[src/rtl/sadd_pkg.sv]
// Shared types and helpers for the digit-serial adder/subtractor.
package sadd_pkg;

  // Operation sequencing: IDLE only after reset, DONE after a published result.
  typedef enum logic [1:0] {
    S_IDLE,
    S_RUN,
    S_DONE
  } state_t;

  // Digit counter width: enough bits to count WIDTH/DIGIT digits, never zero.
  function automatic int cnt_width(input int width, input int digit);
    int n;
    n = width / digit;
    if (n <= 1) return 1;
    return $clog2(n);
  endfunction

endpackage

[src/rtl/sadd_digit.sv]
// Combinational DIGIT-bit ripple-carry adder slice.
// c_top_o is the carry into the most significant bit of the slice; on the
// final digit it is the carry into the operand MSB and feeds signed overflow.
module sadd_digit #(
  parameter int DIGIT = 1
) (
  input  logic [DIGIT-1:0] a_i,
  input  logic [DIGIT-1:0] b_i,
  input  logic             cin_i,
  output logic [DIGIT-1:0] sum_o,
  output logic             cout_o,
  output logic             c_top_o
);

  logic [DIGIT:0] c;

  assign c[0] = cin_i;

  generate
    for (genvar gi = 0; gi < DIGIT; gi++) begin : g_bit
      assign sum_o[gi] = a_i[gi] ^ b_i[gi] ^ c[gi];
      assign c[gi+1]   = (a_i[gi] & b_i[gi]) | (a_i[gi] & c[gi]) | (b_i[gi] & c[gi]);
    end
  endgenerate

  assign cout_o  = c[DIGIT];
  assign c_top_o = c[DIGIT-1];

endmodule

[src/rtl/sadd_serial_param.sv]
// Parametrised digit-serial adder/subtractor, LSB digit first.
// Optional build macro SADD_SERIAL_SATURATE_EN: clamp pout to the signed
// extreme on overflow (cout/ovf stay unclamped).
module sadd_serial_param
  import sadd_pkg::*;
#(
  parameter int WIDTH = 8,
  parameter int DIGIT = 1
) (
  input  logic             clk,
  input  logic             rst,
  input  logic             pload,
  input  logic             enable,
  input  logic             sub,
  input  logic [WIDTH-1:0] adata,
  input  logic [WIDTH-1:0] bdata,
  output logic [WIDTH-1:0] pout,
  output logic             cout,
  output logic             ovf,
  output logic             busy,
  output logic             done
);

  localparam int NDIG = WIDTH / DIGIT;
  localparam int CW   = cnt_width(WIDTH, DIGIT);
  localparam logic [CW-1:0] LAST_CNT = CW'(NDIG - 1);

  generate
    if (WIDTH < 2 || (WIDTH % DIGIT) != 0) begin : g_param_check
      $error("sadd_serial_param: WIDTH must be >= 2 and a multiple of DIGIT");
    end
  endgenerate

  state_t           state_q;
  logic [WIDTH-1:0] a_q;
  logic [WIDTH-1:0] b_q;
  logic [WIDTH-1:0] r_q;
  logic             carry_q;
  logic [CW-1:0]    cnt_q;
  logic [WIDTH-1:0] pout_q;
  logic             cout_q;
  logic             ovf_q;
  logic             busy_q;
  logic             done_q;
`ifdef SADD_SERIAL_SATURATE_EN
  logic             a_sign_q;
`endif

  logic [DIGIT-1:0] dig_sum;
  logic             dig_cout;
  logic             dig_ctop;
  logic [WIDTH-1:0] r_d;
  logic [WIDTH-1:0] pout_d;
  logic             ovf_d;

  sadd_digit #(.DIGIT(DIGIT)) u_digit (
    .a_i    (a_q[DIGIT-1:0]),
    .b_i    (b_q[DIGIT-1:0]),
    .cin_i  (carry_q),
    .sum_o  (dig_sum),
    .cout_o (dig_cout),
    .c_top_o(dig_ctop)
  );

  // Result register after this digit: new digit enters at the top.
  assign r_d   = (r_q >> DIGIT) | (WIDTH'(dig_sum) << (WIDTH - DIGIT));
  assign ovf_d = dig_ctop ^ dig_cout;

`ifdef SADD_SERIAL_SATURATE_EN
  // Clamp toward the sign of A: both operands share it whenever ovf is set.
  assign pout_d = ovf_d ? {a_sign_q, {(WIDTH-1){~a_sign_q}}} : r_d;
`else
  assign pout_d = r_d;
`endif

  // FSM, datapath shift registers and published output registers.
  always_ff @(posedge clk or negedge rst) begin
    if (!rst) begin
      state_q  <= S_IDLE;
      a_q      <= '0;
      b_q      <= '0;
      r_q      <= '0;
      carry_q  <= 1'b0;
      cnt_q    <= '0;
      pout_q   <= '0;
      cout_q   <= 1'b0;
      ovf_q    <= 1'b0;
      busy_q   <= 1'b0;
      done_q   <= 1'b0;
`ifdef SADD_SERIAL_SATURATE_EN
      a_sign_q <= 1'b0;
`endif
    end else begin
      done_q <= 1'b0;
      // Digit step; the final digit also publishes the result.
      if (state_q == S_RUN && enable) begin
        a_q     <= a_q >> DIGIT;
        b_q     <= b_q >> DIGIT;
        r_q     <= r_d;
        carry_q <= dig_cout;
        cnt_q   <= cnt_q + CW'(1);
        if (cnt_q == LAST_CNT) begin
          pout_q  <= pout_d;
          cout_q  <= dig_cout;
          ovf_q   <= ovf_d;
          done_q  <= 1'b1;
          busy_q  <= 1'b0;
          cnt_q   <= '0;
          state_q <= S_DONE;
        end
      end
      // A load overrides any digit step on the same edge (publish still stands).
      if (pload) begin
        a_q      <= adata;
        b_q      <= sub ? ~bdata : bdata;
        r_q      <= '0;
        carry_q  <= sub;
        cnt_q    <= '0;
        busy_q   <= 1'b1;
        state_q  <= S_RUN;
`ifdef SADD_SERIAL_SATURATE_EN
        a_sign_q <= adata[WIDTH-1];
`endif
      end
    end
  end

  assign pout = pout_q;
  assign cout = cout_q;
  assign ovf  = ovf_q;
  assign busy = busy_q;
  assign done = done_q;

endmodule

[config.mk]
export PLATFORM = ihp-sg13g2
export DESIGN_NAME = sadd_serial_param
export DESIGN_NICKNAME = d
export VERILOG_FILES = /design/src/rtl/sadd_pkg.sv /design/src/rtl/sadd_digit.sv /design/src/rtl/sadd_serial_param.sv
export SDC_FILE = /design/constraint.sdc
export NUM_CORES = 1
export LEC_CHECK = 0
export BUFFER_PORTS_ARGS = -buffer_cell sg13g2_buf_2
export CORE_MARGIN = 20
export CORE_UTILIZATION = 40
export DETAILED_ROUTE_END_ITERATION = 7
export PLACE_DENSITY = 0.65
export SLEW_MARGIN = 10
export SYNTH_ARGS = -nofsm -noshare
export SYNTH_HDL_FRONTEND = slang
export SYNTH_HIERARCHICAL = 1
export SYNTH_SLANG_ARGS = --single-unit
[constraint.sdc]
create_clock -name clk -period 1.1 [get_ports clk]
set_input_delay 0.11 -clock clk [delete_from_list [all_inputs] [get_ports clk]]
set_output_delay 0.11 -clock clk [all_outputs]
set_load 0.02 [all_outputs]
After elaboration in Yosys (flattened, before gate mapping)
Cells that the tools add are included.

word-level totals
  bits in registers = 42
  input port bits = 21
  output and inout bits = 12
  word-level logic and storage cells = 49

operators by class
  add/sub/neg operators = 1
  equal/unequal tests = 2
  multiplexer cells = 20
  bitwise logic cells = 10
  reductions and logical operators = 5

operator list
  cell                                                              count
  8-bit 2-to-1 mux                                                  7
  3-bit 2-to-1 mux                                                  3
  8-bit NOT                                                         1
  7-bit by 8-bit OR with 8-bit output                               1
  1-bit 2-to-1 mux                                                  7
  2-bit 2-to-1 mux                                                  3
  2-bit AND reduction                                               2
  2-bit nonzero test                                                2
  3-bit by 1-bit adder with 3-bit output (second input constant)    1
  1-bit bitwise AND                                                 3
  3-bit == test (second input constant)                             1
  1-bit XOR                                                         3
  2-bit by 1-bit == test with 1-bit output (second input constant)  1
  1-bit OR                                                          2
  1-bit logical AND                                                 1

Depth between registers and ports, before layout
Gate-level depths: netlist (run 1).

  depth in word-level cells = 5
  depth in mapped cells = 6
  mapped depth without buffers = 4

Hierarchy
Netlist (run 1), hierarchy kept.

by module, submodules not included
  module             times used  cells each  area each (µm²)  sequential area each (µm²)
  sadd_serial_param  1           154         3353.0           1959.6
  sadd_digit         1           6           59.9             0.0

Least setup slack after synthesis (run 1)
Ideal clock, no wire load.

  path type = register -> register
  start point = register state_q[0]
  end point = register cout_q, in the netlist cout
  setup time = 0.122 ns
  arrival = 0.813 ns
  data required time = 0.978 ns
  slack = 0.165 ns
  cell stages (with the launch flop) = 6
  path buffers = 2
  clock period less this slack = 0.935 ns
  cells stage by stage = dfrbpq_1 nand3b_1 buf_4 nor2_2 buf_8 mux2_1

between the ends
  word-level cells in the longest chain between the ends = 3

ends and longest elaborated chain
  what                                      RTL line                  text
  start, declared                           sadd_serial_param.sv:34   state_t state_q;
  start signal, assigned                    sadd_serial_param.sv:79   state_q <= S_IDLE;
  start signal, assigned                    sadd_serial_param.sv:109  state_q <= S_DONE;
  start signal, assigned                    sadd_serial_param.sv:120  state_q <= S_RUN;
  2-bit by 1-bit == test with 1-bit output  sadd_serial_param.sv:96   if (state_q == S_RUN && enable) begin
  1-bit logical AND                         sadd_serial_param.sv:96
  2-bit AND reduction (no source line)      --
  end signal, assigned                      sadd_serial_param.sv:104  cout_q <= dig_cout;
  end, declared                             sadd_serial_param.sv:41   logic cout_q;

Every way passes these cells.
A chain may end at the register's enable or synchronous reset.

Worst setup path in the final report (run 1)
  start point = register state_q[1]
  end point = register a_q[4]

between the ends
  word-level cells in the longest chain between the ends = 3

ends and longest elaborated chain
  what                                      RTL line                  text
  2-bit by 1-bit == test with 1-bit output  sadd_serial_param.sv:96
  1-bit logical AND                         sadd_serial_param.sv:96
  2-bit nonzero test (no source line)       --
  end signal, assigned                      sadd_serial_param.sv:97   a_q <= a_q >> DIGIT;
  end signal, assigned                      sadd_serial_param.sv:114  a_q <= adata;
  end, declared                             sadd_serial_param.sv:35   logic [WIDTH-1:0] a_q;

Every way passes these cells.

==> results of run 1 <==
-- flip-flops by register name (all words and copies together) (netlist names) --
| signal | count |
|---|---|
| a_q | 8 |
| b_q | 8 |
| carry_q | 1 |
| cnt_q | 3 |
| cout | 1 |
| done | 1 |
| ovf | 1 |
| pout | 8 |
| r_q | 7 |
| state_q | 2 |
-- repair_timing --
| item | CTS | global route |
|---|---|---|
| setup endpoints to repair | 3 | 5 |
| gates resized for setup | 1 | 2 |
| pin swaps | 0 | 0 |
| setup buffers | 0 | 0 |
-- power by group through the flow --
stage / Sequential [uW] / Clock (uW) / Combinational [uW]
after floorplan: 2110 / 0 / 186
after global placement: 2120 / 0 / 246
after CTS: 2100 / 616 / 262
after global routing: 2110 / 668 / 288
after detailed placement: 2130 / 0 / 260
final: 2100 / 598 / 261
-- layer usage --
metal   track usage (%)  wire [um]
Metal5                0          0
Metal3             7.10       2390
Metal4                0         31
Metal2             12.2       3160
-- per-stage QoR --
stage               cell area [sq um]  cells  util, %
floorplan                        3410    160        -
global placement                 3730    200     46.6
detailed placement               3730    200     46.6
CTS                              3860    209     48.2
global route                     3870    209     48.3
finish                           3870    209     48.3
-- critical path: cells and delay by family (launching register included) --
family        cells  cell delay [ns]
flops             1             0.19
simple gates      1             0.09
mux               2             0.31
buf+inv           2             0.31
-- worst paths after layout --
kind,start,cells past startpoint,to
min in group asynchronous,rst,1,b_q[2]
max in group asynchronous,rst,3,pout[0]
worst min register to register,b_q[7],2,b_q[6]
worst max register to register,state_q[1],5,a_q[4]
worst min-delay path,adata[7],3,a_q[7]
worst max-delay path,state_q[1],5,a_q[4]
-- layout make-up --
cell class                      instances  share of cell area, %
Sequential cell                        40                   50.6
Multi-Input combinational cell        102                   32.9
Timing Repair Buffer                   53                   12.4
Clock buffer                            9                   3.38
Inverter                                5                  0.703
-- logic make-up after synthesis --
logic type	count (synthesis)	share of synthesized area, %
AO/OA/AOI/OAI	26	7.60
flip-flops	40	57.4
buffers and inverters	18	5.26
XOR/XNOR	12	5.10
AND/OR/NAND/NOR	34	8.67
multiplexers	30	15.9
-- cells in the final DEF (no fill, tap or decap) --
| master | netlist | routed |
|---|---|---|
| xor2_1 | 4 | 4 |
| a221oi_1 | 4 | 4 |
| nor2_1 | 3 | 3 |
| nand4_1 | 1 | 1 |
| o21ai_1 | 7 | 7 |
| a21oi_1 | 14 | 14 |
| nand2_1 | 10 | 10 |
| buf_4 | 3 | 10 |
| inv_1 | 5 | 5 |
| nor2b_1 | 2 | 2 |
| buf_8 | 2 | 1 |
| mux2_1 | 30 | 30 |
| dfrbpq_1 | 40 | 40 |
| a22oi_1 | 1 | 1 |
| nor2_2 | 1 | 1 |
| nand3b_1 | 1 | 1 |
| and2_1 | 5 | 5 |
| nand3_1 | 8 | 8 |
| buf_1 | 6 | 12 |
| or3_1 | 1 | 1 |
| buf_2 | 2 | 39 |
| nand2b_1 | 2 | 2 |
| xnor2_1 | 8 | 8 |
==> results.py, run 1 <==
metrics = {
    "cells_and_area": {
        "seq_area_sq_um": 1960,
        "diodes": 0,
        "area_growth_syn_to_layout_pct": 13.4,
        "multi_input_area_sq_um": 1270,
        "fin_nets": 232,
        "fillers": 450,
        "drive_above_1_share_pct": 24.4,
    },
    "timing": {
        "tightest_slew_ns": 0.226,
        "fin_ws_ns": 0.0825,
        "rsz0062_at_grt": "no",
        "clock_skew_ns": 0.00518,
        "holdWs_ns": 0.0537,
        "fin_setup_tns_ns": 0,
        "fin_crit_ns": 1.02,
        "drv_fanout": 0,
        "final_hold_viol_count": 0,
        "finalSetupViolCount": 0,
        "slew_viol_final": 0,
        "post-route-period-util_pct": 92.5,
        "fmax_mhz": 983,
        "maxSlewHeadroom_pct": 91.0,
    },
    "clock_tree": {
        "cts_buffers": 9,
        "tritoncts": "done",
        "cts_hold_buf": 0,
        "clkSinkCount": 40,
        "clkTransAtPathRegs_ns": 0.04,
        "htree_levels": 3,
        "cts_root_buf": "buf_4",
        "cts_max_path_buffers": 2,
        "clock_latency_ns": 0.23,
    },
    "worst_setup_path": {
        "critPathSlowestCell": "dfrbpq_1",
        "cp-end-kind": "flip-flop",
        "crit_chain": "nand3b_1, buf_1, buf_4, mux2_1, mux2_1",
        "crit_arrival_ns": 1.12,
        "critical_path_required_ns": 1.21,
        "worstSetupPathType": "flip-flop to flip-flop",
        "cpPeakStageDelay_ns": 0.19,
        "path_common_cell": "mux2_1",
        "worst-r2r-setup-slack_ns": 0.08,
        "worstSetupStartpointType": "flip-flop",
        "crit_fanout": 8,
    },
    "power_and_ir_drop": {
        "clkPwrFrac_pct": 20.2,
        "finalPower_uw": 2960,
        "p_switching_uw": 458,
        "p_per_area_nw_per_um2": 765,
        "switching_share_pct": 15.5,
        "combinationalPowerShare_pct": 8.8,
        "p_leak_uw": 0.283,
        "ir_worst_vdd_mv": 5.25,
        "sequentialPowerShare_pct": 71.0,
        "p_int_uw": 2500,
    },
    "drt": {
        "viasPerCell": 6.03,
        "drtPass1Iterations": 4,
        "antenna_left": 0,
        "remaining_drc_errors": 0,
        "drt_iter0_markers": 62,
        "routed_wl_mm": 5.58,
        "vias": 1260,
        "wl_per_cell_um": 26.7,
    },
    "floorplan": {
        "taps": 0,
        "io_pins": 33,
        "initial_core_util_pct": 42.6,
        "die_width_um": 132,
        "core-area_sq_um": 8010,
        "placementRows": 23,
        "die_y_um": 132,
        "fp.dieArea_sq_um": 17500,
    },
    "status": {
        "status": "complete, no violations",
    },
    "placement": {
        "dp_hpwl_mm": 4.38,
        "port_buffers": 32,
        "dp_slack_ns": -0.00169,
        "gp_congestion": 0.492,
    },
    "global_route": {
        "grt_pass1_wl_mm": 8.86,
        "grt_use_total_pct": 4.67,
        "grt_pass1_vias": 1370,
        "grt_max_degree": 9,
        "antenna_found_initial": 0,
        "overflow": 0,
    },
    "synthesis": {
        "syn_nets": 181,
        "yosys_warnings": 4,
        "synth.distinct_cells": 23,
        "synth_common_cells": "dfrbpq_1 (40), mux2_1 (30), a21oi_1 (14), nand2_1 (10)",
        "synth_cells": 160,
        "yosys.cell_count.top_type": "dfrbpq_1",
        "yosysTopAreaCell": "dfrbpq_1",
        "ys_ff_latch": 40,
        "yosysSeqAreaShare_pct": 57.4,
        "synth_top_area_share_pct": 57.4,
        "ys.flop_type": "dfrbpq_1",
        "synth_area_sq_um": 3410,
        "syn_area_per_cell_sq_um": 21.3,
        "synth.area.top_cells": "dfrbpq_1 (57%), mux2_1 (16%), a21oi_1 (3.7%)",
    },
    "job": {
        "cap_viol_max_count": 0,
    },
    "worst_hold_path": {
        "worstHoldPathType": "primary input to flip-flop",
    },
}
No activity file was read; power rests on OpenSTA's default activity.
==> run 2: changes to the inputs <==
--- a/config.mk
+++ b/config.mk
@@ -6,9 +6,9 @@
 export NUM_CORES = 1
 export LEC_CHECK = 0
+export ABC_AREA = 1
 export BUFFER_PORTS_ARGS = -buffer_cell sg13g2_buf_2
 export CORE_MARGIN = 20
 export CORE_UTILIZATION = 40
 export DETAILED_ROUTE_END_ITERATION = 7
-export PLACE_DENSITY = 0.65
 export SLEW_MARGIN = 10
 export SYNTH_ARGS = -nofsm -noshare
==> constraint.sdc (replaced) <==
create_clock -name clk -period 1.1 [get_ports clk]
set_input_delay 0.165 -clock clk [delete_from_list [all_inputs] [get_ports clk]]
set_output_delay 0.165 -clock clk [all_outputs]
set_load 0.02 [all_outputs]
==> run 2 against run 1 <==
Via count grew 18%; non-clock buffer count is 3 higher; routed wire length up 2.3%; critical path depth rose by 1; core utilization is 0.54 points higher; maximum frequency rose by 13%; area after synthesis is 1.6% higher; final area rose by 1.6%; worst setup slack better by 0.12 ns; critical endpoint is now b_q[1]; clock power increased by 0.8%; clock-buffer cell count unchanged; critical path type unchanged; worst hold slack gained 0.060 ns; highest routed layer unchanged.
==> results.py, run 2 <==
metrics = {
    "power_and_ir_drop": {
        "combinationalPowerShare_pct": 8.0,
        "clkPwrFrac_pct": 20.6,
        "p_int_uw": 2450,
        "p_per_area_nw_per_um2": 743,
        "p_leak_uw": 0.274,
        "p_switching_uw": 468,
        "sequentialPowerShare_pct": 71.3,
        "ir_worst_vdd_mv": 5.22,
        "switching_share_pct": 16.0,
        "finalPower_uw": 2920,
    },
    "drt": {
        "wl_metal3_mm": 2.72,
        "remaining_drc_errors": 0,
        "wl_per_cell_um": 21.1,
        "drt-metal2-wl_mm": 2.94,
        "vias": 1493,
        "routed_wl_mm": 5.71,
        "viasPerCell": 5.51,
        "drt_iter0_markers": 56,
        "wl_metal4_um": 58,
        "drtPass1Iterations": 4,
        "antenna_left": 0,
    },
    "synthesis": {
        "synth_area_sq_um": 3470,
        "yosysSeqAreaShare_pct": 56.5,
        "ys.flop_type": "dfrbpq_1",
        "yosysTopAreaCell": "dfrbpq_1",
        "synth_common_cells": "nand2_1 (52), dfrbpq_1 (40), o21ai_1 (34), inv_1 (22), nand3_1 (20)",
        "ys_ff_latch": 40,
        "synth_cells": 219,
        "syn_area_per_cell_sq_um": 15.8,
        "synth_top_area_share_pct": 56.5,
        "synth.area.top_cells": "dfrbpq_1 (56%), nand2_1 (11%), o21ai_1 (8.9%)",
        "yosys.cell_count.top_type": "nand2_1",
        "syn_nets": 240,
        "synth.distinct_cells": 21,
        "yosys_warnings": 4,
    },
    "timing": {
        "slew_viol_final": 0,
        "finalSetupViolCount": 0,
        "drv_fanout": 0,
        "maxSlewHeadroom_pct": 89.5,
        "clock_skew_ns": 0.00731,
        "fmax_mhz": 1110,
        "tightest_slew_ns": 0.262,
        "fin_setup_tns_ns": 0,
        "fin_ws_ns": 0.203,
        "fin_crit_ns": 0.897,
        "rsz0062_at_grt": "no",
        "final_hold_viol_count": 0,
        "post-route-period-util_pct": 81.5,
    },
    "floorplan": {
        "placementRows": 23,
        "fp.dieArea_sq_um": 17700,
        "taps": 0,
        "core-area_sq_um": 8050,
        "die_y_um": 133,
        "io_pins": 33,
        "die_width_um": 133,
        "initial_core_util_pct": 43.1,
    },
    "clock_tree": {
        "cts_max_path_buffers": 2,
        "clkSinkCount": 40,
        "clock_latency_ns": 0.22,
        "htree_levels": 3,
        "cts_buffers": 9,
        "cts_root_buf": "buf_4",
        "post_cts.repair.setup_buffers": 0,
        "post_cts_resized": 0,
        "cts_hold_buf": 0,
        "tritoncts": "done",
        "clkTransAtPathRegs_ns": 0.04,
    },
    "job": {
        "cap_viol_max_count": 0,
    },
    "status": {
        "status": "complete, no violations",
    },
    "global_route": {
        "antenna_found_initial": 0,
        "grt_pass1_wl_mm": 9.22,
        "overflow": 0,
        "grt_use_total_pct": 4.76,
        "use_metal3_pct": 8.42,
        "use_metal2_pct": 10.9,
        "use_metal4_pct": 0,
        "grt.busiest_layer": "Metal2",
        "grt_max_degree": 9,
        "grt_pass1_vias": 1584,
    },
    "worst_hold_path": {
        "hold_path_depth": 3,
        "worstHoldPathType": "primary input to flip-flop",
    },
    "worst_setup_path": {
        "reg2reg_from": "state_q[0]",
        "crit_arrival_ns": 1.01,
        "r2r.worst_path.cells": 6,
        "worst-r2r-setup-slack_ns": 0.20,
        "cp-end-kind": "flip-flop",
        "crit_path_end": "b_q[1]",
        "critical_path_required_ns": 1.21,
        "crit_start": "state_q[0]",
        "crit_fanout": 8,
        "worstSetupPathType": "flip-flop to flip-flop",
        "worstSetupStartpointType": "flip-flop",
        "reg2reg_to": "b_q[1]",
    },
    "cells_and_area": {
        "drive_above_1_share_pct": 18.5,
        "fin_util_pct": 48.8,
        "multi_input_area_sq_um": 1220,
        "area_growth_syn_to_layout_pct": 13.4,
        "seq_area_sq_um": 1960,
        "final_cell_area_sq_um": 3930,
        "fin_nets": 294,
        "fillers": 490,
        "diodes": 0,
        "layout_common_cells": "nand2_1 (52), dfrbpq_1 (40), buf_2 (35), o21ai_1 (34), inv_1 (22)",
        "layout_commonest_cell": "nand2_1",
    },
    "placement": {
        "port_buffers": 32,
        "dp_hpwl_mm": 4.50,
        "place_area_sq_um": 3800,
        "gp_congestion": 0.502,
        "dp_slack_ns": 0.180,
    },
}
## run 2: cell count changes in the layout (fill, tap and decap cells not counted), moves of 5 or more
cell,previous run,this run
buf_1,12,18
nand2_1,10,52
inv_1,5,22
nand3_1,8,20
nor2_1,3,11
a21oi_1,14,7
mux2_1,30,0
o21ai_1,7,34
and2_1,5,0
## run 2: worst min path at each step
stage	from	end
after floorplan	rst	a_q[0]
after global placement	pout[6]	pout[6]
after detailed placement	pout[7]	pout[7]
after CTS	adata[7]	a_q[7]
after global routing	adata[7]	a_q[7]
final	adata[7]	a_q[7]
## run 2: cell type report
cell class / count / area share, %
sequential: 40 / 49.8
clock buffer: 9 / 3.32
multi-input combinational: 143 / 30.9
timing repair buffer: 56 / 12.7
inverter: 23 / 3.23
## run 2: kinds of logic (layout without fill, tap and decap cells)
family	count (synthesis)	in the layout	synth area share, %
compound gates	44	44	11.7
xor+xnor	4	4	1.67
buf+inv	36	88	8.47
flops	40	40	56.5
simple gates	95	95	21.7
## run 2: per-stage QoR
| stage | instances | hold WS, ns |
|---|---|---|
| final | 271 | 0.114 |
| after CTS | 271 | 0.0993 |
| after global routing | 271 | 0.120 |
| after detailed placement | 262 | 0.282 |
| after floorplan | 219 | 0.262 |
| after global placement | 262 | 0.278 |
## run 2: metal layers
layer / part of all wire, % / up-vias
Metal2: 51 / 638
Metal1: - / 841
Metal3: 48 / 14
Metal4: 1.0 / 0
Metal5: 0 / -
## run 2: power groups by stage
stage	registers, uW	logic (uW)	clock network (uW)
floorplan	2100	159	0
global placement	2100	233	0
detailed placement	2110	236	0
CTS	2080	236	627
global route	2090	266	664
finish	2080	234	603
## run 2: critical path: stages, from the launching register on
cell and delay (ns):
dfrbpq_1 0.21, nand2_1 0.07, nor2_2 0.13, buf_1 0.19, nand3_1 0.11, nand2_1 0.05
nor2_1 0.03
==> run 3: changes to the inputs <==
Settings changed: ABC_AREA 1 to 0.
Clock period 1.1 ns to 0.8 ns, I/O delays scaled along.
==> run 3 against run 2 <==
The run now ends with negative setup slack unresolved; critical endpoint is now b_q[6]; core utilization up 3.4 points; final area up 6.5%; global-route usage up 0.21 points; worst hold slack worse by 0.058 ns; clock power up 59%; sequential share of layout area down 2.9 points; via count down 11%.
==> results.py, run 3 (same netlist as run 1, synthesis figures left out) <==
metrics = {
    "worst_hold_path": {
        "worstHoldPathType": "primary input to flip-flop",
        "hold_path_depth": 3,
        "hold_path.startpoint": "adata[7]",
        "holdPathEnd": "a_q[7]",
    },
    "timing": {
        "fin_crit_ns": 0.939,
        "rsz0062_at_grt": "yes",
        "slew_viol_final": 0,
        "clock_skew_ns": 0.00207,
        "final_hold_viol_count": 0,
        "post-route-period-util_pct": 117,
        "tightest_slew_ns": 0.236,
        "fin_ws_ns": -0.139,
        "drv_fanout": 0,
        "maxSlewHeadroom_pct": 90.6,
        "finalSetupViolCount": 40,
        "fmax_mhz": 1060,
        "fin_setup_tns_ns": -3.12,
    },
    "power_and_ir_drop": {
        "sequentialPowerShare_pct": 67.6,
        "p_per_area_nw_per_um2": 1020,
        "clkPwrFrac_pct": 22.5,
        "ir_worst_vdd_mv": 8.31,
        "p_switching_uw": 683,
        "p_leak_uw": 0.267,
        "combinationalPowerShare_pct": 9.9,
        "p_int_uw": 3590,
        "switching_share_pct": 16.0,
        "finalPower_uw": 4270,
    },
    "clock_tree": {
        "clkSinkCount": 40,
        "clkTransAtPathRegs_ns": 0.04,
        "tritoncts": "done",
        "cts_buffers": 9,
        "cts_root_buf": "buf_4",
        "htree_levels": 3,
        "cts_max_path_buffers": 2,
        "clock_latency_ns": 0.22,
        "cts_hold_buf": 0,
    },
    "cells_and_area": {
        "layout_common_cells": "buf_2 (39), dfrbpq_1 (38), mux2_1 (30), buf_1 (29), a21oi_1 (14)",
        "fin_nets": 250,
        "layout_commonest_cell": "buf_2",
        "drive_above_1_share_pct": 26.9,
        "diodes": 0,
        "area_growth_syn_to_layout_pct": 22.7,
        "final_cell_area_sq_um": 4190,
    },
    "drt": {
        "drt_iter0_markers": 39,
        "vias": 1335,
        "remaining_drc_errors": 0,
        "drtPass1Iterations": 4,
        "routed_wl_mm": 5.90,
        "wl_per_cell_um": 25.2,
        "antenna_left": 0,
        "viasPerCell": 5.71,
    },
    "floorplan": {
        "fp.dieArea_sq_um": 17500,
        "placementRows": 23,
        "die_width_um": 132,
        "core-area_sq_um": 8010,
        "io_pins": 33,
        "die_y_um": 132,
        "taps": 0,
        "initial_core_util_pct": 42.6,
    },
    "worst_setup_path": {
        "r2r.worst_path.cells": 6,
        "critPathSlowestCell": "dfrbpq_1",
        "cp-end-kind": "flip-flop",
        "crit_fanout": 3,
        "reg2reg_from": "state_q[1]",
        "cpPeakStageDelay_ns": 0.18,
        "worstSetupStartpointType": "flip-flop",
        "worstSetupPathType": "flip-flop to flip-flop",
        "reg2reg_to": "b_q[6]",
        "critical_path_required_ns": 0.91,
        "crit_arrival_ns": 1.04,
        "crit_chain": "nand3b_1, buf_4, buf_2, buf_8, a22oi_1, o21ai_1",
        "worst-r2r-setup-slack_ns": -0.14,
    },
    "status": {
        "violations": "negative setup slack",
        "status": "finished, violations left",
    },
    "global_route": {
        "overflow": 0,
        "grt_max_degree": 9,
        "antenna_found_initial": 0,
        "grt_pass1_vias": 1444,
        "grt_use_total_pct": 4.97,
        "grt_pass1_wl_mm": 9.47,
    },
    "placement": {
        "gp_congestion": 0.505,
        "dp_hpwl_mm": 4.49,
        "port_buffers": 32,
        "place_area_sq_um": 3870,
        "dp_slack_ns": -0.175,
    },
    "job": {
        "cap_viol_max_count": 0,
    },
}
run 3: cell count changes in the layout (fill, tap and decap cells not counted), sizes merged, moves of 5 or more:
cell   delta
nand2    -43
mux2     +30
o21ai    -27
buf      +22
inv      -18
nand3    -12
nor2      -8
a21oi     +7
and2      +5
run 3: power groups by stage:
stage          Combinational (uW)  Clock (uW)  Sequential, uW
2_1_floorplan                 259           0            2900
3_3_place_gp                  374           0            2910
3_5_place_dp                  390           0            2920
4_1_cts                       406         987            2890
5_1_grt                       465        1060            2900
6_report                      421         961            2890
run 3: worst max-delay path by stage:
stage                           from        to  slack [ns]
after global placement        enable  cnt_q[2]       -0.09
after global routing      state_q[1]    a_q[5]       -0.21
final                     state_q[1]    b_q[6]       -0.14
after CTS                 state_q[1]    a_q[5]       -0.15
after detailed placement      enable  cnt_q[2]       -0.18
after floorplan           state_q[0]      cout       -0.07
run 3: layout make-up:
class | instances | area (sq um)
multi-input combinational | 102 | 1280
timing repair buffer | 71 | 735
clock buffer | 16 | 181
inverter | 5 | 27.2
sequential | 40 | 1960
fill | 436 | 3820
run 3: per-stage QoR:
stage | cells | hold slack, ns | utilization [%]
2_1_floorplan | 160 | 0.217 | -
3_3_place_gp | 212 | 0.288 | 48.3
3_5_place_dp | 212 | 0.289 | 48.3
4_1_cts | 230 | 0.0484 | 51.5
5_1_grt | 234 | 0.0480 | 52.3
6_report | 234 | 0.0562 | 52.3
run 3: metal layers:
| layer | up-vias | global-route usage (%) | wire [um] |
|---|---|---|---|
| Metal5 | - | 0 | 0 |
| Metal4 | 0 | 0 | 77 |
| Metal3 | 19 | 7.30 | 2460 |
| Metal2 | 587 | 13.3 | 3360 |
| Metal1 | 729 | - | - |
run 3: what timing repair did:
action / CTS / global route
setup buffers: 2 / 4
endpoints found under the setup margin: 39 / 40
hold endpoints to repair: 0 / 0
pin swaps: 5 / 4
gates resized for setup: 11 / 6
run 3: worst max-delay path: cells and delay by family (launching register included):
family          cells  cell delay (ns)
flops               1             0.18
compound gates      2             0.15
buf+inv             3             0.31
simple gates        1             0.18
